This run uses the ASAP7 PDK with modified .lib files. The gates' delay, capacitance and power values were changed, so the results differ from those of the original ASAP7. The other PDK files (.lef, .gds, wire RC) are unchanged.

File: src/rtl/alu_arbiter_if.sv
// Bundle of the two requester ports, the shared-ALU port and the response port of alu_arbiter.
// The slave modport is the arbiter's view; master is the view of whatever drives it.
interface alu_arbiter_if #(
    parameter int N = 4
) ();
    logic         req0_valid;
    logic         req0_ready;
    logic [N-1:0] req0_a;
    logic [N-1:0] req0_b;
    logic [1:0]   req0_op;

    logic         req1_valid;
    logic         req1_ready;
    logic [N-1:0] req1_a;
    logic [N-1:0] req1_b;
    logic [1:0]   req1_op;

    logic [N-1:0] alu_a;
    logic [N-1:0] alu_b;
    logic [1:0]   alu_op;
    logic [N-1:0] alu_result;
    logic [3:0]   alu_flags;

    logic         rsp_valid;
    logic         rsp_ready;
    logic         rsp_id;
    logic [N-1:0] rsp_result;
    logic [3:0]   rsp_flags;

    logic         busy;
    logic [7:0]   op_count;

    modport slave (
        input  req0_valid, req0_a, req0_b, req0_op,
        input  req1_valid, req1_a, req1_b, req1_op,
        input  alu_result, alu_flags, rsp_ready,
        output req0_ready, req1_ready,
        output alu_a, alu_b, alu_op,
        output rsp_valid, rsp_id, rsp_result, rsp_flags,
        output busy, op_count
    );

    modport master (
        output req0_valid, req0_a, req0_b, req0_op,
        output req1_valid, req1_a, req1_b, req1_op,
        output alu_result, alu_flags, rsp_ready,
        input  req0_ready, req1_ready,
        input  alu_a, alu_b, alu_op,
        input  rsp_valid, rsp_id, rsp_result, rsp_flags,
        input  busy, op_count
    );
endinterface

File: src/rtl/alu_arbiter.sv
// Round-robin arbiter sharing one combinational ALU between two requesters,
// one operation in flight: IDLE (accept) -> EXEC (ALU settles) -> RESP (hold until taken).
module alu_arbiter #(
    parameter int N = 4
) (
    input  logic         clk,
    input  logic         rst_n,
    alu_arbiter_if.slave bus
);
    typedef enum logic [1:0] {
        IDLE = 2'd0,
        EXEC = 2'd1,
        RESP = 2'd2
    } state_t;

    state_t       r_state;
    logic         r_last_grant;
    logic [N-1:0] r_a;
    logic [N-1:0] r_b;
    logic [1:0]   r_op;
    logic         r_id;
    logic         r_rsp_id;
    logic [N-1:0] r_rsp_result;
    logic [3:0]   r_rsp_flags;
    logic [7:0]   r_op_count;

    logic w_idle;
    logic w_grant0;
    logic w_grant1;

    // rst_n gates the grants so both readys read low while reset is held.
    assign w_idle   = rst_n && (r_state == IDLE);
    assign w_grant0 = w_idle && bus.req0_valid && (!bus.req1_valid || r_last_grant);
    assign w_grant1 = w_idle && bus.req1_valid && (!bus.req0_valid || !r_last_grant);

    always_ff @(posedge clk or negedge rst_n) begin
        if (!rst_n) begin
            r_state      <= IDLE;
            r_last_grant <= 1'b1;
            r_a          <= '0;
            r_b          <= '0;
            r_op         <= 2'b00;
            r_id         <= 1'b0;
            r_rsp_id     <= 1'b0;
            r_rsp_result <= '0;
            r_rsp_flags  <= 4'b0000;
            r_op_count   <= 8'd0;
        end else begin
            case (r_state)
                IDLE: begin
                    if (w_grant0) begin
                        r_a          <= bus.req0_a;
                        r_b          <= bus.req0_b;
                        r_op         <= bus.req0_op;
                        r_id         <= 1'b0;
                        r_last_grant <= 1'b0;
                        r_state      <= EXEC;
                    end else if (w_grant1) begin
                        r_a          <= bus.req1_a;
                        r_b          <= bus.req1_b;
                        r_op         <= bus.req1_op;
                        r_id         <= 1'b1;
                        r_last_grant <= 1'b1;
                        r_state      <= EXEC;
                    end
                end
                EXEC: begin
                    r_rsp_result <= bus.alu_result;
                    r_rsp_flags  <= bus.alu_flags;
                    r_rsp_id     <= r_id;
                    r_state      <= RESP;
                end
                RESP: begin
                    if (bus.rsp_ready) begin
                        if (r_op_count != 8'hFF) begin
                            r_op_count <= r_op_count + 8'd1;
                        end
                        r_state <= IDLE;
                    end
                end
                default: r_state <= IDLE;
            endcase
        end
    end

    assign bus.req0_ready = w_grant0;
    assign bus.req1_ready = w_grant1;
    assign bus.alu_a      = r_a;
    assign bus.alu_b      = r_b;
    assign bus.alu_op     = r_op;
    assign bus.rsp_valid  = (r_state == RESP);
    assign bus.rsp_id     = r_rsp_id;
    assign bus.rsp_result = r_rsp_result;
    assign bus.rsp_flags  = r_rsp_flags;
    assign bus.busy       = (r_state != IDLE);
    assign bus.op_count   = r_op_count;
endmodule

File: src/flat_wrapper.sv
// flat-port wrapper written by rule: the top's interface ports become plain ports
module alu_arbiter_flat 
#(
    parameter int N = 4
)
  (clk, rst_n, bus_req0_valid, bus_req0_a, bus_req0_b, bus_req0_op, bus_req1_valid, bus_req1_a, bus_req1_b, bus_req1_op, bus_alu_result, bus_alu_flags, bus_rsp_ready, bus_req0_ready, bus_req1_ready, bus_alu_a, bus_alu_b, bus_alu_op, bus_rsp_valid, bus_rsp_id, bus_rsp_result, bus_rsp_flags, bus_busy, bus_op_count);
  alu_arbiter_if #(.N(N)) bus_i ();
  input  logic clk;
  input  logic rst_n;
  input wire logic [$bits(bus_i.req0_valid)-1:0] bus_req0_valid;
  input wire logic [$bits(bus_i.req0_a)-1:0] bus_req0_a;
  input wire logic [$bits(bus_i.req0_b)-1:0] bus_req0_b;
  input wire logic [$bits(bus_i.req0_op)-1:0] bus_req0_op;
  input wire logic [$bits(bus_i.req1_valid)-1:0] bus_req1_valid;
  input wire logic [$bits(bus_i.req1_a)-1:0] bus_req1_a;
  input wire logic [$bits(bus_i.req1_b)-1:0] bus_req1_b;
  input wire logic [$bits(bus_i.req1_op)-1:0] bus_req1_op;
  input wire logic [$bits(bus_i.alu_result)-1:0] bus_alu_result;
  input wire logic [$bits(bus_i.alu_flags)-1:0] bus_alu_flags;
  input wire logic [$bits(bus_i.rsp_ready)-1:0] bus_rsp_ready;
  output wire logic [$bits(bus_i.req0_ready)-1:0] bus_req0_ready;
  output wire logic [$bits(bus_i.req1_ready)-1:0] bus_req1_ready;
  output wire logic [$bits(bus_i.alu_a)-1:0] bus_alu_a;
  output wire logic [$bits(bus_i.alu_b)-1:0] bus_alu_b;
  output wire logic [$bits(bus_i.alu_op)-1:0] bus_alu_op;
  output wire logic [$bits(bus_i.rsp_valid)-1:0] bus_rsp_valid;
  output wire logic [$bits(bus_i.rsp_id)-1:0] bus_rsp_id;
  output wire logic [$bits(bus_i.rsp_result)-1:0] bus_rsp_result;
  output wire logic [$bits(bus_i.rsp_flags)-1:0] bus_rsp_flags;
  output wire logic [$bits(bus_i.busy)-1:0] bus_busy;
  output wire logic [$bits(bus_i.op_count)-1:0] bus_op_count;
  assign bus_i.req0_valid = bus_req0_valid;
  assign bus_i.req0_a = bus_req0_a;
  assign bus_i.req0_b = bus_req0_b;
  assign bus_i.req0_op = bus_req0_op;
  assign bus_i.req1_valid = bus_req1_valid;
  assign bus_i.req1_a = bus_req1_a;
  assign bus_i.req1_b = bus_req1_b;
  assign bus_i.req1_op = bus_req1_op;
  assign bus_i.alu_result = bus_alu_result;
  assign bus_i.alu_flags = bus_alu_flags;
  assign bus_i.rsp_ready = bus_rsp_ready;
  assign bus_req0_ready = bus_i.req0_ready;
  assign bus_req1_ready = bus_i.req1_ready;
  assign bus_alu_a = bus_i.alu_a;
  assign bus_alu_b = bus_i.alu_b;
  assign bus_alu_op = bus_i.alu_op;
  assign bus_rsp_valid = bus_i.rsp_valid;
  assign bus_rsp_id = bus_i.rsp_id;
  assign bus_rsp_result = bus_i.rsp_result;
  assign bus_rsp_flags = bus_i.rsp_flags;
  assign bus_busy = bus_i.busy;
  assign bus_op_count = bus_i.op_count;
  alu_arbiter #(.N(N)) u_core (.clk(clk), .rst_n(rst_n), .bus(bus_i));
endmodule
File: config.mk
export PLATFORM = asap7
export DESIGN_NAME = alu_arbiter_flat
export DESIGN_NICKNAME = d
export VERILOG_FILES = /design/src/rtl/alu_arbiter_if.sv /design/src/rtl/alu_arbiter.sv /design/src/flat_wrapper.sv
export SDC_FILE = /design/constraint.sdc
export NUM_CORES = 1
export LEC_CHECK = 0
export BUFFER_PORTS_ARGS = -buffer_cell BUFx2_ASAP7_75t_R
export CORE_ASPECT_RATIO = 0.5
export CORE_MARGIN = 3
export CORE_UTILIZATION = 55
export CORNER = WC
export CTS_BUF_LIST = BUFx16f_ASAP7_75t_R
export DETAILED_ROUTE_END_ITERATION = 10
export PLACE_DENSITY = 0.95
export RECOVER_POWER = 50
export SYNTH_ARGS = -nofsm -noshare
export SYNTH_HDL_FRONTEND = slang
export SYNTH_SLANG_ARGS = --single-unit
export WC_NLDM_LIB_FILES = /design/modified/asap7sc7p5t_AO_RVT_SS_nldm_211120.lib /design/modified/asap7sc7p5t_INVBUF_RVT_SS_nldm_220122.lib /design/modified/asap7sc7p5t_OA_RVT_SS_nldm_211120.lib /design/modified/asap7sc7p5t_SIMPLE_RVT_SS_nldm_211120.lib /design/modified/asap7sc7p5t_SEQ_RVT_SS_nldm_220123.lib
File: constraint.sdc
# times in ps, capacitances in fF
create_clock -name clk -period 640 [get_ports clk]
set_clock_uncertainty 5 [all_clocks]
set_input_delay 128 -clock clk [delete_from_list [all_inputs] [get_ports clk]]
set_output_delay 128 -clock clk [all_outputs]
set_load 5 [all_outputs]
File: asap7_excerpts/config.mk
# Excerpt of asap7/config.mk
# The design's config.mk overrides what is set with ?=.
export DONT_USE_CELLS          = *x1p*_ASAP7* *xp*_ASAP7*
export DONT_USE_CELLS          += SDF* ICG*
export MIN_ROUTING_LAYER       ?= M2
export MIN_CLK_ROUTING_LAYER   ?= M4
export MAX_ROUTING_LAYER       ?= M7
File: asap7_excerpts/tech.lef
# Excerpt of asap7/lef/asap7_tech_1x_201209.lef
LAYER M1
  TYPE ROUTING ;
  DIRECTION VERTICAL ;
  PITCH 0.036 ;
  WIDTH 0.018 ;
END M1
LAYER M2
  TYPE ROUTING ;
  DIRECTION HORIZONTAL ;
  WIDTH 0.018 ;
  PITCH 0.045 0.036 ;
END M2
LAYER M3
  TYPE ROUTING ;
  DIRECTION VERTICAL ;
  PITCH 0.036 ;
  WIDTH 0.018 ;
END M3
LAYER M4
  TYPE ROUTING ;
  DIRECTION HORIZONTAL ;
  PITCH 0.048 ;
  WIDTH 0.024 ;
END M4
LAYER M5
  TYPE ROUTING ;
  DIRECTION VERTICAL ;
  PITCH 0.048 ;
  WIDTH 0.024 ;
END M5
LAYER M6
  TYPE ROUTING ;
  DIRECTION HORIZONTAL ;
  PITCH 0.064 ;
  WIDTH 0.032 ;
END M6
LAYER M7
  TYPE ROUTING ;
  DIRECTION VERTICAL ;
  PITCH 0.064 ;
  WIDTH 0.032 ;
  TYPE ROUTING ;
  DIRECTION VERTICAL ;
END M7
# Excerpt of asap7/lef/asap7sc7p5t_28_R_1x_220121a.lef
SITE asap7sc7p5t
  CLASS CORE ;
  SIZE 0.054 BY 0.270 ;
END asap7sc7p5t
File: asap7_excerpts/setRC.tcl
# Excerpt of asap7/setRC.tcl
# kohm/um and fF/um, for estimates until the routed wires are extracted.
set_layer_rc -layer M2 -resistance 4.62311E-02 -capacitance 1.84542E-01
set_layer_rc -layer M3 -resistance 3.63251E-02 -capacitance 1.53955E-01
set_layer_rc -layer M4 -resistance 2.03083E-02 -capacitance 1.89434E-01
set_layer_rc -layer M5 -resistance 1.93005E-02 -capacitance 1.71593E-01
set_layer_rc -layer M6 -resistance 1.18619E-02 -capacitance 1.76146E-01
set_layer_rc -layer M7 -resistance 1.25311E-02 -capacitance 1.47030E-01
set_wire_rc -signal -resistance 3.23151E-02 -capacitance 1.73323E-01
set_wire_rc -clock -resistance 5.13971E-02 -capacitance 1.44549E-01
File: asap7_excerpts/modified/cells.lib
/* modified .lib: these are not the original PDK's values */
/* An excerpt, not the whole library; the values are the modified ones that the flow read. It holds,
   for a selection of cell families, the type with the most total area after synthesis of run 1. It
   also covers part of the worst setup path after layout of run 1. Delay tables are given for some
   arcs of that path, cut to the rows and columns near its slews and loads. The other tables are
   samples, cut to their first index points. All files have the units and conditions of the first.
   Other cells, attributes and tables are omitted. */
/* /design/modified/asap7sc7p5t_AO_RVT_SS_nldm_211120.lib (modified) */
library (asap7sc7p5t_AO_RVT_SS_nldm_211120) {
  delay_model : table_lookup;
  capacitive_load_unit (1,ff);
  leakage_power_unit : "1pW";
  time_unit : "1ps";
  voltage_unit : "1V";
  nom_voltage : 0.63;
  lu_table_template (delay_template_7x7_x1) {
    variable_1 : input_net_transition;
    variable_2 : total_output_net_capacitance;
  }
  power_lut_template (power_template_7x7_x1) {
    variable_1 : input_transition_time;
    variable_2 : total_output_net_capacitance;
  }
  cell (AO21x1_ASAP7_75t_R) {
    area : 0.08748;
    leakage_power () {
      value : 558.449;
    }
    pin (Y) {
      direction : output;
      function : "(A1 * A2) + (B)";
      timing () {
        related_pin : "A1";
        timing_sense : positive_unate;
        timing_type : combinational;
        cell_rise (delay_template_7x7_x1) {
          index_1 ("5, 10");
          index_2 ("0.72, 1.44, 2.88");
          values ( \
            "25.2663, 30.6428, 40.5484", \
            "26.5593, 31.939, 41.8431" \
          );
        }
      }
      internal_power () {
        related_pin : "B";
        when : "(!A1 * !A2)";
        rise_power (power_template_7x7_x1) {
          index_1 ("5, 10, 20");
          index_2 ("0.72, 1.44, 2.88");
          values ( \
            "0.075962, 0.0784539, 0.0803583", \
            "0.0737616, 0.07635, 0.0784343", \
            "0.069716, 0.0720062, 0.0745994" \
          );
        }
      }
    }
    pin (A1) {
      direction : input;
      capacitance : 0.39617;
    }
    pin (A2) {
      direction : input;
      capacitance : 0.406754;
    }
    pin (B) {
      direction : input;
      capacitance : 0.407439;
    }
  }
}
/* /design/modified/asap7sc7p5t_INVBUF_RVT_SS_nldm_220122.lib (modified) */
library (asap7sc7p5t_INVBUF_RVT_SS_nldm_211120) {
  lu_table_template (delay_template_7x7_x1) {
    variable_1 : input_net_transition;
    variable_2 : total_output_net_capacitance;
  }
  cell (BUFx2_ASAP7_75t_R) {
    area : 0.0729;
    leakage_power () {
      value : 1037.25;
    }
    pin (Y) {
      direction : output;
      function : "A";
      timing () {
        related_pin : "A";
        timing_sense : positive_unate;
        timing_type : combinational;
        cell_rise (delay_template_7x7_x1) {
          index_1 ("80, 160, 320");
          index_2 ("2.88, 5.76, 11.52");
          values ( \
            "43.4393, 51.5777, 67.1297", \
            "55.3666, 63.567, 79.2127", \
            "71.6868, 80.3778, 95.8169" \
          );
        }
      }
    }
    pin (A) {
      direction : input;
      capacitance : 0.47611;
    }
  }
  cell (INVx1_ASAP7_75t_R) {
    area : 0.04374;
    leakage_power () {
      value : 381.865;
    }
    pin (Y) {
      direction : output;
      function : "!A";
      timing () {
        related_pin : "A";
        timing_sense : negative_unate;
        timing_type : combinational;
        cell_rise (delay_template_7x7_x1) {
          index_1 ("80, 160, 320");
          index_2 ("2.88, 5.76, 11.52");
          values ( \
            "45.9301, 64.8954, 98.7372", \
            "61.9294, 88.5231, 126.817", \
            "82.4383, 119.894, 173.309" \
          );
        }
      }
    }
    pin (A) {
      direction : input;
      capacitance : 0.428287;
    }
  }
}
/* /design/modified/asap7sc7p5t_OA_RVT_SS_nldm_211120.lib (modified) */
library (asap7sc7p5t_OA_RVT_SS_nldm_211120) {
  lu_table_template (delay_template_7x7_x1) {
    variable_1 : input_net_transition;
    variable_2 : total_output_net_capacitance;
  }
  cell (OA22x2_ASAP7_75t_R) {
    area : 0.1458;
    leakage_power () {
      value : 1584.63;
    }
    pin (Y) {
      direction : output;
      function : "(A1 * B1) + (A1 * B2) + (A2 * B1) + (A2 * B2)";
      timing () {
        related_pin : "A1";
        timing_sense : positive_unate;
        timing_type : combinational;
        cell_rise (delay_template_7x7_x1) {
          index_1 ("5, 10");
          index_2 ("1.44, 2.88, 5.76");
          values ( \
            "28.1227, 33.3114, 42.3605", \
            "29.4899, 34.6988, 43.7332" \
          );
        }
      }
    }
    pin (A1) {
      direction : input;
      capacitance : 0.500454;
    }
    pin (A2) {
      direction : input;
      capacitance : 0.538222;
    }
    pin (B1) {
      direction : input;
      capacitance : 0.456143;
    }
    pin (B2) {
      direction : input;
      capacitance : 0.508207;
    }
  }
}
/* /design/modified/asap7sc7p5t_SIMPLE_RVT_SS_nldm_211120.lib (modified) */
library (asap7sc7p5t_SIMPLE_RVT_SS_nldm_211120) {
  lu_table_template (delay_template_7x7_x1) {
    variable_1 : input_net_transition;
    variable_2 : total_output_net_capacitance;
  }
  power_lut_template (power_template_7x7_x1) {
    variable_1 : input_transition_time;
    variable_2 : total_output_net_capacitance;
  }
  cell (AND2x2_ASAP7_75t_R) {
    area : 0.08748;
    pin (Y) {
      direction : output;
      function : "(A * B)";
      timing () {
        related_pin : "B";
        timing_sense : positive_unate;
        timing_type : combinational;
        cell_fall (delay_template_7x7_x1) {
          index_1 ("10, 20");
          index_2 ("1.44, 2.88");
          values ( \
            "34.9547, 40.4105", \
            "39.102, 44.5549" \
          );
        }
      }
    }
    pin (A) {
      direction : input;
      capacitance : 0.362472;
    }
    pin (B) {
      direction : input;
      capacitance : 0.397214;
    }
  }
  cell (AND3x1_ASAP7_75t_R) {
    area : 0.08748;
    leakage_power () {
      value : 874.524;
    }
    pin (Y) {
      direction : output;
      function : "(A * B * C)";
    }
    pin (A) {
      direction : input;
      capacitance : 0.444421;
    }
    pin (B) {
      direction : input;
      capacitance : 0.414018;
    }
    pin (C) {
      direction : input;
      capacitance : 0.413378;
    }
  }
  cell (NAND3x1_ASAP7_75t_R) {
    area : 0.16038;
    leakage_power () {
      value : 554.46;
    }
    pin (Y) {
      direction : output;
      function : "(!A) + (!B) + (!C)";
      timing () {
        related_pin : "A";
        timing_sense : negative_unate;
        timing_type : combinational;
        cell_rise (delay_template_7x7_x1) {
          index_1 ("5, 10");
          index_2 ("0.72, 1.44, 2.88");
          values ( \
            "11.5088, 15.6114, 23.2067", \
            "12.6919, 16.7245, 24.5562" \
          );
        }
      }
    }
    pin (A) {
      direction : input;
      capacitance : 1.07272;
    }
    pin (B) {
      direction : input;
      capacitance : 1.04229;
    }
    pin (C) {
      direction : input;
      capacitance : 0.996159;
    }
  }
  cell (NOR2x1_ASAP7_75t_R) {
    area : 0.08748;
    leakage_power () {
      value : 703.316;
    }
    pin (Y) {
      direction : output;
      function : "(!A * !B)";
      timing () {
        related_pin : "A";
        timing_sense : negative_unate;
        timing_type : combinational;
        cell_rise (delay_template_7x7_x1) {
          index_1 ("5, 10");
          index_2 ("0.72, 1.44");
          values ( \
            "17.9887, 23.9873", \
            "20.0941, 26.1372" \
          );
        }
      }
      internal_power () {
        related_pin : "B";
        rise_power (power_template_7x7_x1) {
          index_1 ("5, 10, 20");
          index_2 ("0.72, 1.44");
          values ( \
            "0.0913221, 0.0926512", \
            "0.0888736, 0.0904679", \
            "0.0868984, 0.0881953" \
          );
        }
      }
    }
    pin (A) {
      direction : input;
      capacitance : 0.808576;
    }
    pin (B) {
      direction : input;
      capacitance : 0.821862;
    }
  }
  cell (OR3x1_ASAP7_75t_R) {
    area : 0.08748;
    pin (Y) {
      direction : output;
      function : "(A) + (B) + (C)";
      timing () {
        related_pin : "C";
        timing_sense : positive_unate;
        timing_type : combinational;
        cell_fall (delay_template_7x7_x1) {
          index_1 ("10, 20");
          index_2 ("5.76, 11.52");
          values ( \
            "63.1973, 87.5211", \
            "64.872, 89.2109" \
          );
        }
      }
    }
    pin (A) {
      direction : input;
      capacitance : 0.433851;
    }
    pin (B) {
      direction : input;
      capacitance : 0.403613;
    }
    pin (C) {
      direction : input;
      capacitance : 0.404025;
    }
  }
  cell (OR4x1_ASAP7_75t_R) {
    area : 0.10206;
    leakage_power () {
      value : 547.464;
    }
    pin (Y) {
      direction : output;
      function : "(A) + (B) + (C) + (D)";
    }
    pin (A) {
      direction : input;
      capacitance : 0.437651;
    }
    pin (B) {
      direction : input;
      capacitance : 0.402805;
    }
    pin (C) {
      direction : input;
      capacitance : 0.399624;
    }
    pin (D) {
      direction : input;
      capacitance : 0.414707;
    }
  }
  cell (TIEHIx1_ASAP7_75t_R) {
    area : 0.04374;
    leakage_power () {
      value : 0.609401;
    }
    pin (H) {
      direction : output;
      function : "1";
    }
  }
  cell (XNOR2x2_ASAP7_75t_R) {
    area : 0.16038;
    leakage_power () {
      value : 1869.58;
    }
    pin (Y) {
      direction : output;
      function : "(A * B) + (!A * !B)";
      timing () {
        related_pin : "A";
        timing_sense : positive_unate;
        timing_type : combinational;
        when : "B";
        cell_rise (delay_template_7x7_x1) {
          index_1 ("5, 10");
          index_2 ("1.44, 2.88");
          values ( \
            "26.4252, 31.302", \
            "27.5219, 32.4004" \
          );
        }
      }
    }
    pin (A) {
      direction : input;
      capacitance : 0.784906;
    }
    pin (B) {
      direction : input;
      capacitance : 0.747148;
    }
  }
}
/* /design/modified/asap7sc7p5t_SEQ_RVT_SS_nldm_220123.lib (modified) */
library (asap7sc7p5t_SEQ_RVT_SS_nldm_220123) {
  lu_table_template (delay_template_7x7) {
    variable_1 : input_net_transition;
    variable_2 : total_output_net_capacitance;
  }
  power_lut_template (passive_power_template_7x1) {
    variable_1 : input_transition_time;
  }
  cell (DFFASRHQNx1_ASAP7_75t_R) {
    area : 0.37908;
    leakage_power () {
      value : 1842.02;
    }
    pin (QN) {
      direction : output;
      function : "IQN";
      timing () {
        related_pin : "CLK";
        timing_sense : non_unate;
        timing_type : rising_edge;
        cell_rise (delay_template_7x7) {
          index_1 ("5, 10");
          index_2 ("0.72, 1.44, 2.88");
          values ( \
            "65.6077, 72.6815, 84.4112", \
            "67.2102, 74.2968, 86.0232" \
          );
        }
      }
    }
    pin (CLK) {
      direction : input;
      capacitance : 0.420963;
      internal_power () {
        when : "(!D * !RESETN * !SETN * !QN)";
        rise_power (passive_power_template_7x1) {
          index_1 ("5, 10, 20");
          values ( \
            "0.15071, 0.149594, 0.147826" \
          );
        }
      }
    }
    pin (D) {
      direction : input;
      capacitance : 0.511977;
    }
    pin (RESETN) {
      direction : input;
      capacitance : 0.682904;
    }
    pin (SETN) {
      direction : input;
      capacitance : 0.995618;
    }
    ff (IQN,IQNN) {
      clear : "!SETN";
      clocked_on : "CLK";
      next_state : "!D";
      preset : "!RESETN";
    }
  }
}
(results with the modified .lib)
======== Word-level counts from Yosys, hierarchy flattened ========
Index checks and enable logic that the tools add are counted.
storage, ports and cells
  register bits ........................... 31
  bits of input ports ..................... 33
  output and inout port bits .............. 31
  word-level logic and storage cells ...... 44
operators by class
  $add $sub $neg .......................... 1
  equal/unequal tests ..................... 5
  multiplexer cells ....................... 12
  reductions and logical operators ........ 16
operators with widths
  operator               count
  $mux W4                4
  $mux W2                5
  $add A8 B1 Y8 const B  1
  $ne A8 B8 Y1 const B   1
  $pmux W2 S3            1
  $logic_and A1 B1 Y1    5
  $reduce_and A2 Y1      2
  $reduce_bool A2 Y1     2
  $logic_not A1 Y1       3
  $ne A3 B3 Y1 const B   1
  $reduce_and A3 Y1      1
  $eq A2 B1 Y1 const B   1
  $eq A2 B2 Y1 const B   1
  $logic_not A2 Y1       1
  $logic_or A1 B1 Y1     2
  $mux W1                2
  $ne A2 B2 Y1 const B   1

======== Logic depth before layout (Yosys ltp) ========
Gate-level depths: netlist of run 1.
  depth in word-level cells ............... 7
  depth in mapped cells ................... 7
  gate-level depth less buffers ........... 5

======== Worst setup path after synthesis of run 1 ========
No wires, ideal clock.
  path kind ............................... input-to-output
  from .................................... in bus_req1_valid
  to ...................................... out bus_req0_ready
  data arrival time ....................... 260.2 ps
  required time ........................... 507.0 ps
  slack ................................... 246.8 ps
  cell stages on the path ................. 4
  buffers on the path ..................... 1
  path through ............................ AND2x2 -> OR3x1 -> INVx1 -> BUFx3
between the ends
  cells in the longest elaborated chain, start to end .. 3
RTL lines
  item                 RTL line            text
  start: declaration   flat_wrapper.sv:14  input wire logic [$bits(bus_i.req1_valid)-1:0] bus_req1_valid;
  $logic_not A1 Y1     alu_arbiter.sv:33   assign w_grant0 = w_idle && bus.req0_valid && (!bus.req1_valid || r_last_grant);
  $logic_or A1 B1 Y1   alu_arbiter.sv:33
  $logic_and A1 B1 Y1  alu_arbiter.sv:33
  end: declaration     flat_wrapper.sv:21  output wire logic [$bits(bus_i.req0_ready)-1:0] bus_req0_ready;
Every way passes these cells.

======== Worst setup path after layout of run 1 ========
Same ends and word-level chain as after synthesis.

======== The excerpt's cells in the synthesized netlist of run 1 ========
cells by type
  cell              count  area of all instances (um^2)
  DFFASRHQNx1       31     11.751
  AO21x1            20     1.750
  NOR2x1            20     1.750
  INVx1             35     1.531
  OA22x2            9      1.312
  BUFx2             14     1.021
  XNOR2x2           3      0.481
  OR4x1             4      0.408
  AND3x1            4      0.350
  OR3x1             4      0.350
  AND2x2            3      0.262
  NAND3x1           1      0.160
  TIEHIx1           1      0.044
  other types (14)  24     2.858
  total             173    24.028

======== Worst setup path after layout of run 1, arc by arc ========
With extracted wires. A load is pins plus wire; the timer also models wire resistance, so a delay can differ from the table's value at that load.
launch
  path kind ............................... input-to-output
  arrival at the input port ............... 128.0 ps
arcs
  cell    pins    edge in and out  wire delay to the input (ps)  input slew (ps)  load capacitance (fF)  cell delay (ps)  output arrival (ps)
  BUFx2   A -> Y  fall -> fall     0.1                           0.2              0.97                   20.4             148.5
  AND2x2  B -> Y  fall -> fall     0.1                           10.4             0.47                   31.4             179.9
  OR3x1   C -> Y  fall -> fall     0.0                           13.0             7.96                   71.9             251.8
  INVx1   A -> Y  fall -> rise     2.0                           80.5             7.18                   73.0             326.8
  BUFx2   A -> Y  rise -> rise     1.1                           108.4            5.36                   54.4             382.4
end of the path
  data arrival time ....................... 383.0 ps
  required time ........................... 507.0 ps
  slack ................................... 124.0 ps

(results with the modified .lib)
==> results of run 1 <==
## how the worst max path moves through the flow
| stage | from | to | slack, ps | cells past startpoint |
|---|---|---|---|---|
| 2_1_floorplan | bus_req1_valid | bus_req0_ready | 247 | 4 |
| 3_3_place_gp | bus_req1_valid | bus_req0_ready | 131 | 5 |
| 3_5_place_dp | bus_req1_valid | bus_req0_ready | 128 | 5 |
| 4_1_cts | bus_req1_valid | bus_req0_ready | 129 | 5 |
| 5_1_grt | bus_req1_valid | bus_req0_ready | 114 | 5 |
| 6_report | bus_req1_valid | bus_req0_ready | 124 | 5 |
## registers in the layout (all words and copies together), names as in the netlist
signal,flops
u_core.bus.rsp_id,1
u_core.bus.alu_a,4
u_core.r_id,1
u_core.bus.op_count,8
u_core.bus.rsp_flags,4
u_core.r_state,2
u_core.r_last_grant,1
u_core.bus.rsp_result,4
u_core.bus.alu_op,2
u_core.bus.alu_b,4
## cells in the mapped netlist
cell type	count
INVx1	35
DFFASRHQNx1	31
AO21x1	20
NOR2x1	20
BUFx2	14
OA22x2	9
AND3x1	4
OR3x1	4
OR4x1	4
AND2x2	3
BUFx3	3
OA21x2	3
OR2x2	3
XNOR2x2	3
AND4x1	2
AOI21x1	2
BUFx12f	2
BUFx6f	2
AO22x1	1
AOI22x1	1
INVx2	1
NAND2x1	1
NAND3x1	1
OA211x2	1
OAI21x1	1
OR5x1	1
TIEHIx1	1
## power groups by stage
stage / combinational (mW) / clock, mW / sequential (mW)
5_1_grt: 0.119 / 0.0438 / 0.0733
3_3_place_gp: 0.112 / 0 / 0.0708
3_5_place_dp: 0.114 / 0 / 0.0718
6_report: 0.112 / 0.0418 / 0.0715
2_1_floorplan: 0.0990 / 0 / 0.0683
4_1_cts: 0.115 / 0.0424 / 0.0715
## metrics by stage
step           worst slack, ps  instance area (um^2)  hold slack [ps]
2_1_floorplan              247                  25.3             63.5
3_3_place_gp               131                  28.9             66.3
3_5_place_dp               128                  28.9             68.1
4_1_cts                    129                  30.6             68.0
5_1_grt                    114                  30.6             67.7
6_report                   124                  30.6             68.0
## critical path, delay by kind of cell
kind	cells	cell delay, ps
buffers and inverters	3	148
AND/OR/NAND/NOR	2	103
## cell type report
class / instances / area [um^2]
inverter: 36 / 1.59
tie: 31 / 1.36
fill: 209 / 9.52
tap: 32 / 0.933
sequential: 31 / 11.8
clock buffer: 5 / 1.60
timing repair buffer: 64 / 4.67
clock inverter: 3 / 0.160
multi-input combinational: 84 / 8.54
## layer usage
metal	GRT usage [%]	wire [um]	vias to the layer above
M5	3.61	76	0
M7	0	0	-
M3	8.08	255	126
M2	6.30	151	863
M1	-	-	663
M6	0	0	0
M4	3.93	101	41
## cells by family after synthesis
| kind of cell | count (synthesis) |
|---|---|
| buffers and inverters | 57 |
| and+or+nand+nor | 43 |
| AOI/OAI and AO/OA | 38 |
| DFF | 31 |
| xor gates and xnor gates | 3 |
| other | 1 |
==> results.toml, run 1 <==
[timing]
fin_crit_sh_pct = 80.6
slew_viol_final = 0
rsz0062_at_grt = "no"
final.min_clock_period_ps = 516
finalHoldViolCount = 0
tightest_slew_ps = 163
slew_headroom_pct = 49.2
clock.fmax_mhz = 1940
finalSetupViolCount = 0
timing.setup.tns_ps = 0

[clock_tree]
cts_made_buffers = 5
cts_tree = "done"
clockBufferDepth = 2
htree_levels = 2
clock-sinks = 31
ctsResizeCount = 0
cts_hold_buf = 0
path_clk_slew_ps = 11
postCtsSetupBuffers = 0
worstSkewPairLatency_ps = 43
root_buffer = "BUFx16f"

[floorplanning]
io_pins = 64
rows = 16
core_area_um2 = 40.1
start_util_pct = 59.9
chipHeight_um = 10.7
die_area_um2 = 164
die_w_um = 15.3

[drt]
remaining_drc_errors = 0
vias_per_cell = 5.92
drt_first_pass_iters = 3
routed_wirelength_um = 584
ant_nets = 0
routedWlPerCell_um = 2.04
drt-initial-drc-count = 51
route.vias.total = 1693

[worst_setup_path]
reg2reg_from = "u_core.r_last_grant"
r2r-end = "u_core.bus.alu_a[3]"
max_stage_delay_ps = 73
cp.required_ps = 507
rr_worst_depth = 5
ff2ff_setup_slack_ps = 259
crit_chain = "BUFx2 > AND2x2 > OR3x1 > INVx1 > BUFx2"
critPathLaunchType = "input pin"
critPathCaptureType = "primary output"
critPathMostFrequentCell = "BUFx2"
critical_path_arrival_ps = 383
crit_fanout = 13
cp_slowest_cell = "INVx1"
setup.worst_path.class = "in2out"

[global_route]
grt_usage_pct = 4.37
gr-total-overflow = 0
grt_max_degree = 31
grt_pass1_wl_um = 878
grt_pass1_vias = 1670

[logic_synthesis]
seq_area_frac_synth_pct = 48.9
synthXorXnorAreaFrac_pct = 2.00
synthSimpleGateAreaFrac_pct = 16.4
synth_comb_area_leader = "compound AO/OA/AOI/OAI gates"
synth.top_cell.area_share_pct = 48.9
synth_compound_area_share_pct = 17.1
synthDistinctLibCells = 27
syn_area_um2 = 24.0
synth_adder_area_share_pct = 0
synthTopCellsByArea = "DFFASRHQNx1 (49%), AO21x1 (7.3%), NOR2x1 (7.3%)"
synth_warnings = 1
yosys.area.top_type = "DFFASRHQNx1"
avgSynthCellArea_um2 = 0.139
netlist_instances = 173
ys_ff_latch = 31

[power_and_ir_drop]
p_leak_nw = 145
combPwrFrac_pct = 49.7
switching_share_pct = 48.4
internal_power_uw = 116
p_clk_share_pct = 18.6
power_switching_uw = 109
p_seq_share_pct = 31.7
p_per_area_mw_per_mm2 = 7370
finalPower_uw = 225
irDropWorstVdd_uv = 2380

[finish]
drive_gt1_share_pct = 37.0
mostFrequentLayoutCells = "BUFx2 (64), INVx1 (36), DFFASRHQNx1 (31), TIEHIx1 (31)"
layout.nets = 286
instances_no_fill = 286
syn_to_final_growth_pct = 27.4
layout_commonest_cell = "BUFx2"
antenna-diode-count = 0
finalCoreUtilization_pct = 76.3

[min_path]
min_path_type = "reg2reg"
hold_start = "u_core.bus.op_count[7]"
whs_path_depth = 1
hold_end = "u_core.bus.op_count[7]"

[placed_design]
hpwl_um = 485
routabilityCongestion = 0.537
io_buffers = 63
dp.cells = 278

[outcome]
status = "finished, final reports clean"

[job]
drv_cap = 0
Power figures use the tool's default switching activity.
==> run 2, diff against run 1 <==
Settings changed: CORE_UTILIZATION 55 to 46, PLACE_DENSITY 0.95 to 0.86.
Clock period 640 ps to 415 ps, I/O delays scaled along.
(results with the modified .lib)
==> results.toml, run 2 (same netlist as run 1, synthesis figures left out) <==
[drt]
routed_wirelength_um = 582
wl_m4_um = 89
route.vias.total = 1719
ant_nets = 0
routedWlPerCell_um = 1.99
vias_per_cell = 5.87
topRoutingLayerUsed = "M5"
remaining_drc_errors = 0
routed-wl-m3_um = 270
wl_m2_um = 161
drt_first_pass_iters = 4
drt-initial-drc-count = 39

[timing]
slew_viol_final = 0
tightest_slew_ps = 145
slew_headroom_pct = 54.8
fin_crit_sh_pct = 91.2
finalHoldViolCount = 0
clock.fmax_mhz = 2640
finalSetupViolCount = 0
final.min_clock_period_ps = 378
timing.setup.tns_ps = 0
rsz0062_at_grt = "no"

[clock_tree]
clockBufferDepth = 2
path_clk_slew_ps = 11
root_buffer = "BUFx16f"
cts_hold_buf = 0
cts_made_buffers = 5
htree_levels = 2
cts_tree = "done"
worstSkewPairLatency_ps = 44
clock-sinks = 31
ctsResizeCount = 0
postCtsSetupBuffers = 0

[placed_design]
io_buffers = 63
dp.cells = 285
routabilityCongestion = 0.539
hpwl_um = 480

[min_path]
min_path_type = "in2async"

[worst_setup_path]
critPathLaunchType = "register"
critPathCaptureType = "primary output"
rr_worst_depth = 5
crit_fanout = 8
cp.required_ps = 327
critical_path_arrival_ps = 290
setup.worst_path.class = "reg2out"

[global_route]
grt_max_degree = 28
grt_pass1_wl_um = 878
grt_usage_pct = 3.95
gr-total-overflow = 0
grt_pass1_vias = 1710

[power_and_ir_drop]
p_per_area_mw_per_mm2 = 11300
p_leak_nw = 149
irDropWorstVdd_uv = 4060
finalPower_uw = 349

[finish]
largest_register_ffs = 8
layout_commonest_cell = "BUFx2"
syn_to_final_growth_pct = 28.9
instances_no_fill = 293
layout.nets = 289
mostFrequentLayoutCells = "BUFx2 (64), INVx1 (37), DFFASRHQNx1 (31), TIEHIx1 (31)"
antenna-diode-count = 0
drive_gt1_share_pct = 37.4

[outcome]
status = "finished, final reports clean"

[floorplanning]
io_pins = 64
chipHeight_um = 11.1
core_area_um2 = 49.3
rows = 18
start_util_pct = 48.7
die_w_um = 16.2
die_area_um2 = 180

[job]
drv_cap = 0
[run 2: where the power goes]
part,internal [mW],switching [mW]
Sequential,0.0856,0.0244
Clock,0.0371,0.0282
Combinational,0.0573,0.116
[run 2: critical path, stage by stage (launching register included)]
cell	delay [ps]
DFFASRHQNx1	107
AND3x1	46
OA211x2	54
BUFx2	38
[run 2: stage by stage]
stage                     util (%)  hold WS [ps]  setup WS, ps  cell area, um^2
after CTS                     62.8          31.5          35.0             31.0
final                         62.8          32.7          36.6             31.0
after global placement        59.2          66.6          63.8             29.2
after detailed placement      59.2          69.2          58.2             29.2
after floorplan                  -          40.7          93.0             25.3
after global routing          62.8          33.0          28.9             31.0
[run 2: layout make-up]
| type | count | area, um^2 |
|---|---|---|
| Fill cell | 262 | 18.4 |
| Sequential cell | 31 | 11.8 |
| Multi-Input combinational cell | 84 | 8.54 |
| Timing Repair Buffer | 67 | 4.93 |
| Clock buffer | 5 | 1.60 |
| Inverter | 36 | 1.59 |
| Tie cell | 31 | 1.36 |
| Tap cell | 36 | 1.05 |
| Clock inverter | 3 | 0.160 |
[run 2: routing by layer]
layer	GRT usage, %	up-vias
M7	0	-
M6	0	0
M5	2.87	0
M4	3.27	45
M3	7.72	113
M2	5.74	892
M1	-	669
[run 2: worst paths after layout]
kind / from / slack, ps / endpoint
max: u_core.r_state[0] / 37 / bus_req1_ready
min: rst_n / 33 / u_core.r_last_grant
max reg2reg: u_core.r_state[0] / 59 / u_core.bus.alu_b[3]
min reg2reg: u_core.bus.op_count[7] / 70 / u_core.bus.op_count[7]
max in group asynchronous: rst_n / 270 / u_core.bus.rsp_flags[1]
min in group clk: bus_req0_b[2] / 66 / u_core.bus.alu_b[2]
==> run 3, diff against run 2 <==
==> constraint.sdc (replaced) <==
# times in ps, capacitances in fF
create_clock -name clk -period 415 [get_ports clk]
set_clock_uncertainty 5 [all_clocks]
set_input_delay 103.75 -clock clk [delete_from_list [all_inputs] [get_ports clk]]
set_output_delay 103.75 -clock clk [all_outputs]
set_load 5 [all_outputs]
(results with the modified .lib)
==> results.toml, run 3 (same netlist as run 1, synthesis figures left out) <==
[finish]
multi_input_area_um2 = 8.54
layout_commonest_cell = "BUFx2"
stdcell_area_um2 = 30.9
layout.nets = 290
drive_gt1_share_pct = 37.5
seq_area_um2 = 11.8
finalCoreUtilization_pct = 62.7
fill_cells = 297
instances_no_fill = 292
mostFrequentLayoutCells = "BUFx2 (65), INVx1 (36), DFFASRHQNx1 (31), TIEHIx1 (31)"
syn_to_final_growth_pct = 28.8
largest_register_ffs = 8
antenna-diode-count = 0

[placed_design]
dp.cells = 286
hpwl_um = 491
routabilityCongestion = 0.537
dpl-instance-area_um2 = 29.3
dp_slack_ps = 49.8
io_buffers = 63

[timing]
slew_viol_final = 0
setup_ws_ps = 19.2
finalHoldViolCount = 0
finalSetupViolCount = 0
tightest_slew_ps = 119
final.min_clock_period_ps = 396
whs_ps = 68.1
slew_headroom_pct = 62.7
clock.fmax_mhz = 2530
fin_crit_sh_pct = 95.4
rsz0062_at_grt = "no"
timing.setup.tns_ps = 0

[min_path]
min_path_type = "reg2reg"
whs_path_depth = 1

[global_route]
grt_max_degree = 24
grt_pass1_wl_um = 885
gr-total-overflow = 0
grt_usage_pct = 3.95
grt_pass1_vias = 1684

[drt]
drt-initial-drc-count = 31
ant_nets = 0
vias_per_cell = 5.80
routed_wirelength_um = 581
route.vias.total = 1695
drt_first_pass_iters = 3
routedWlPerCell_um = 1.99
remaining_drc_errors = 0

[power_and_ir_drop]
p_per_area_mw_per_mm2 = 11200
irDropWorstVdd_uv = 3700
finalPower_uw = 346
p_leak_nw = 149

[job]
drv_cap = 0

[worst_setup_path]
critPathCaptureType = "primary output"
critical-path-top-delay-family = "flip-flops"
max_stage_delay_ps = 108
crit_fanout = 8
setup.worst_path.class = "reg2out"
critPathLaunchType = "register"
cp_slowest_cell = "DFFASRHQNx1"
crit_buf_inv = 1
rr_worst_depth = 5
cp.required_ps = 306
critical_path_arrival_ps = 287
crit_chain = "AND3x1 > OA211x2 > BUFx2"
cp_num_cells = 3

[floorplanning]
die_w_um = 16.2
chipHeight_um = 11.1
rows = 18
start_util_pct = 48.7
core_area_um2 = 49.3
io_pins = 64
die_area_um2 = 180

[clock_tree]
cts_tree = "done"
htree_levels = 2
cts_hold_buf = 0
clock-sinks = 31
clockBufferDepth = 2
worstSkewPairLatency_ps = 44
path_clk_slew_ps = 10
root_buffer = "BUFx16f"
postCtsSetupBuffers = 0
cts_made_buffers = 5
ctsResizeCount = 0

[outcome]
status = "finished, final reports clean"
run 3: cell types whose count changed in the layout (fill, tap and decap cells not counted):
| cell | change |
|---|---|
| BUFx2 | +1 |
| INVx1 | -1 |
| INVx3 | -1 |
run 3: layout make-up:
type | instances | area share, %
Multi-Input combinational cell | 84 | 27.6
Clock buffer | 5 | 5.18
Inverter | 36 | 5.14
Tap cell | 36 | 3.39
Clock inverter | 1 | 0.141
Timing Repair Buffer | 68 | 16.2
Tie cell | 31 | 4.38
Sequential cell | 31 | 38.0
run 3: metal layers:
metal / track usage (%) / wire length, um / vias up
M2: 6.09 / 150 / 851
M1: - / - / 669
M5: 3.17 / 72 / 2
M6: 0 / 0 / 0
M7: 0 / 0 / -
M3: 7.25 / 254 / 128
M4: 3.25 / 102 / 45
run 3: path summary, 6_finish.rpt:
path	startpoint	slack, ps	to
max	u_core.r_state[0]	19	bus_req1_ready
min in group asynchronous	rst_n	90	u_core.r_id
min	u_core.bus.op_count[7]	68	u_core.bus.op_count[7]
min reg2reg	u_core.bus.op_count[7]	68	u_core.bus.op_count[7]
max in group asynchronous	rst_n	273	u_core.r_last_grant
max reg2reg	u_core.r_state[0]	57	u_core.bus.alu_op[0]
run 3: worst register-to-register path, stage delays in order (launching register included):
cell         delay (ps)
DFFASRHQNx1         104
AND3x1               59
OA211x2              39
BUFx3                48
AO21x1               48
OA22x2               29
run 3: power breakdown:
part	total [mW]	switching [mW]	leakage, nW	internal (mW)
Sequential	0.110	0.0243	35.4	0.0856
Clock	0.0624	0.0264	19.6	0.0360
Combinational	0.173	0.116	93.6	0.0574
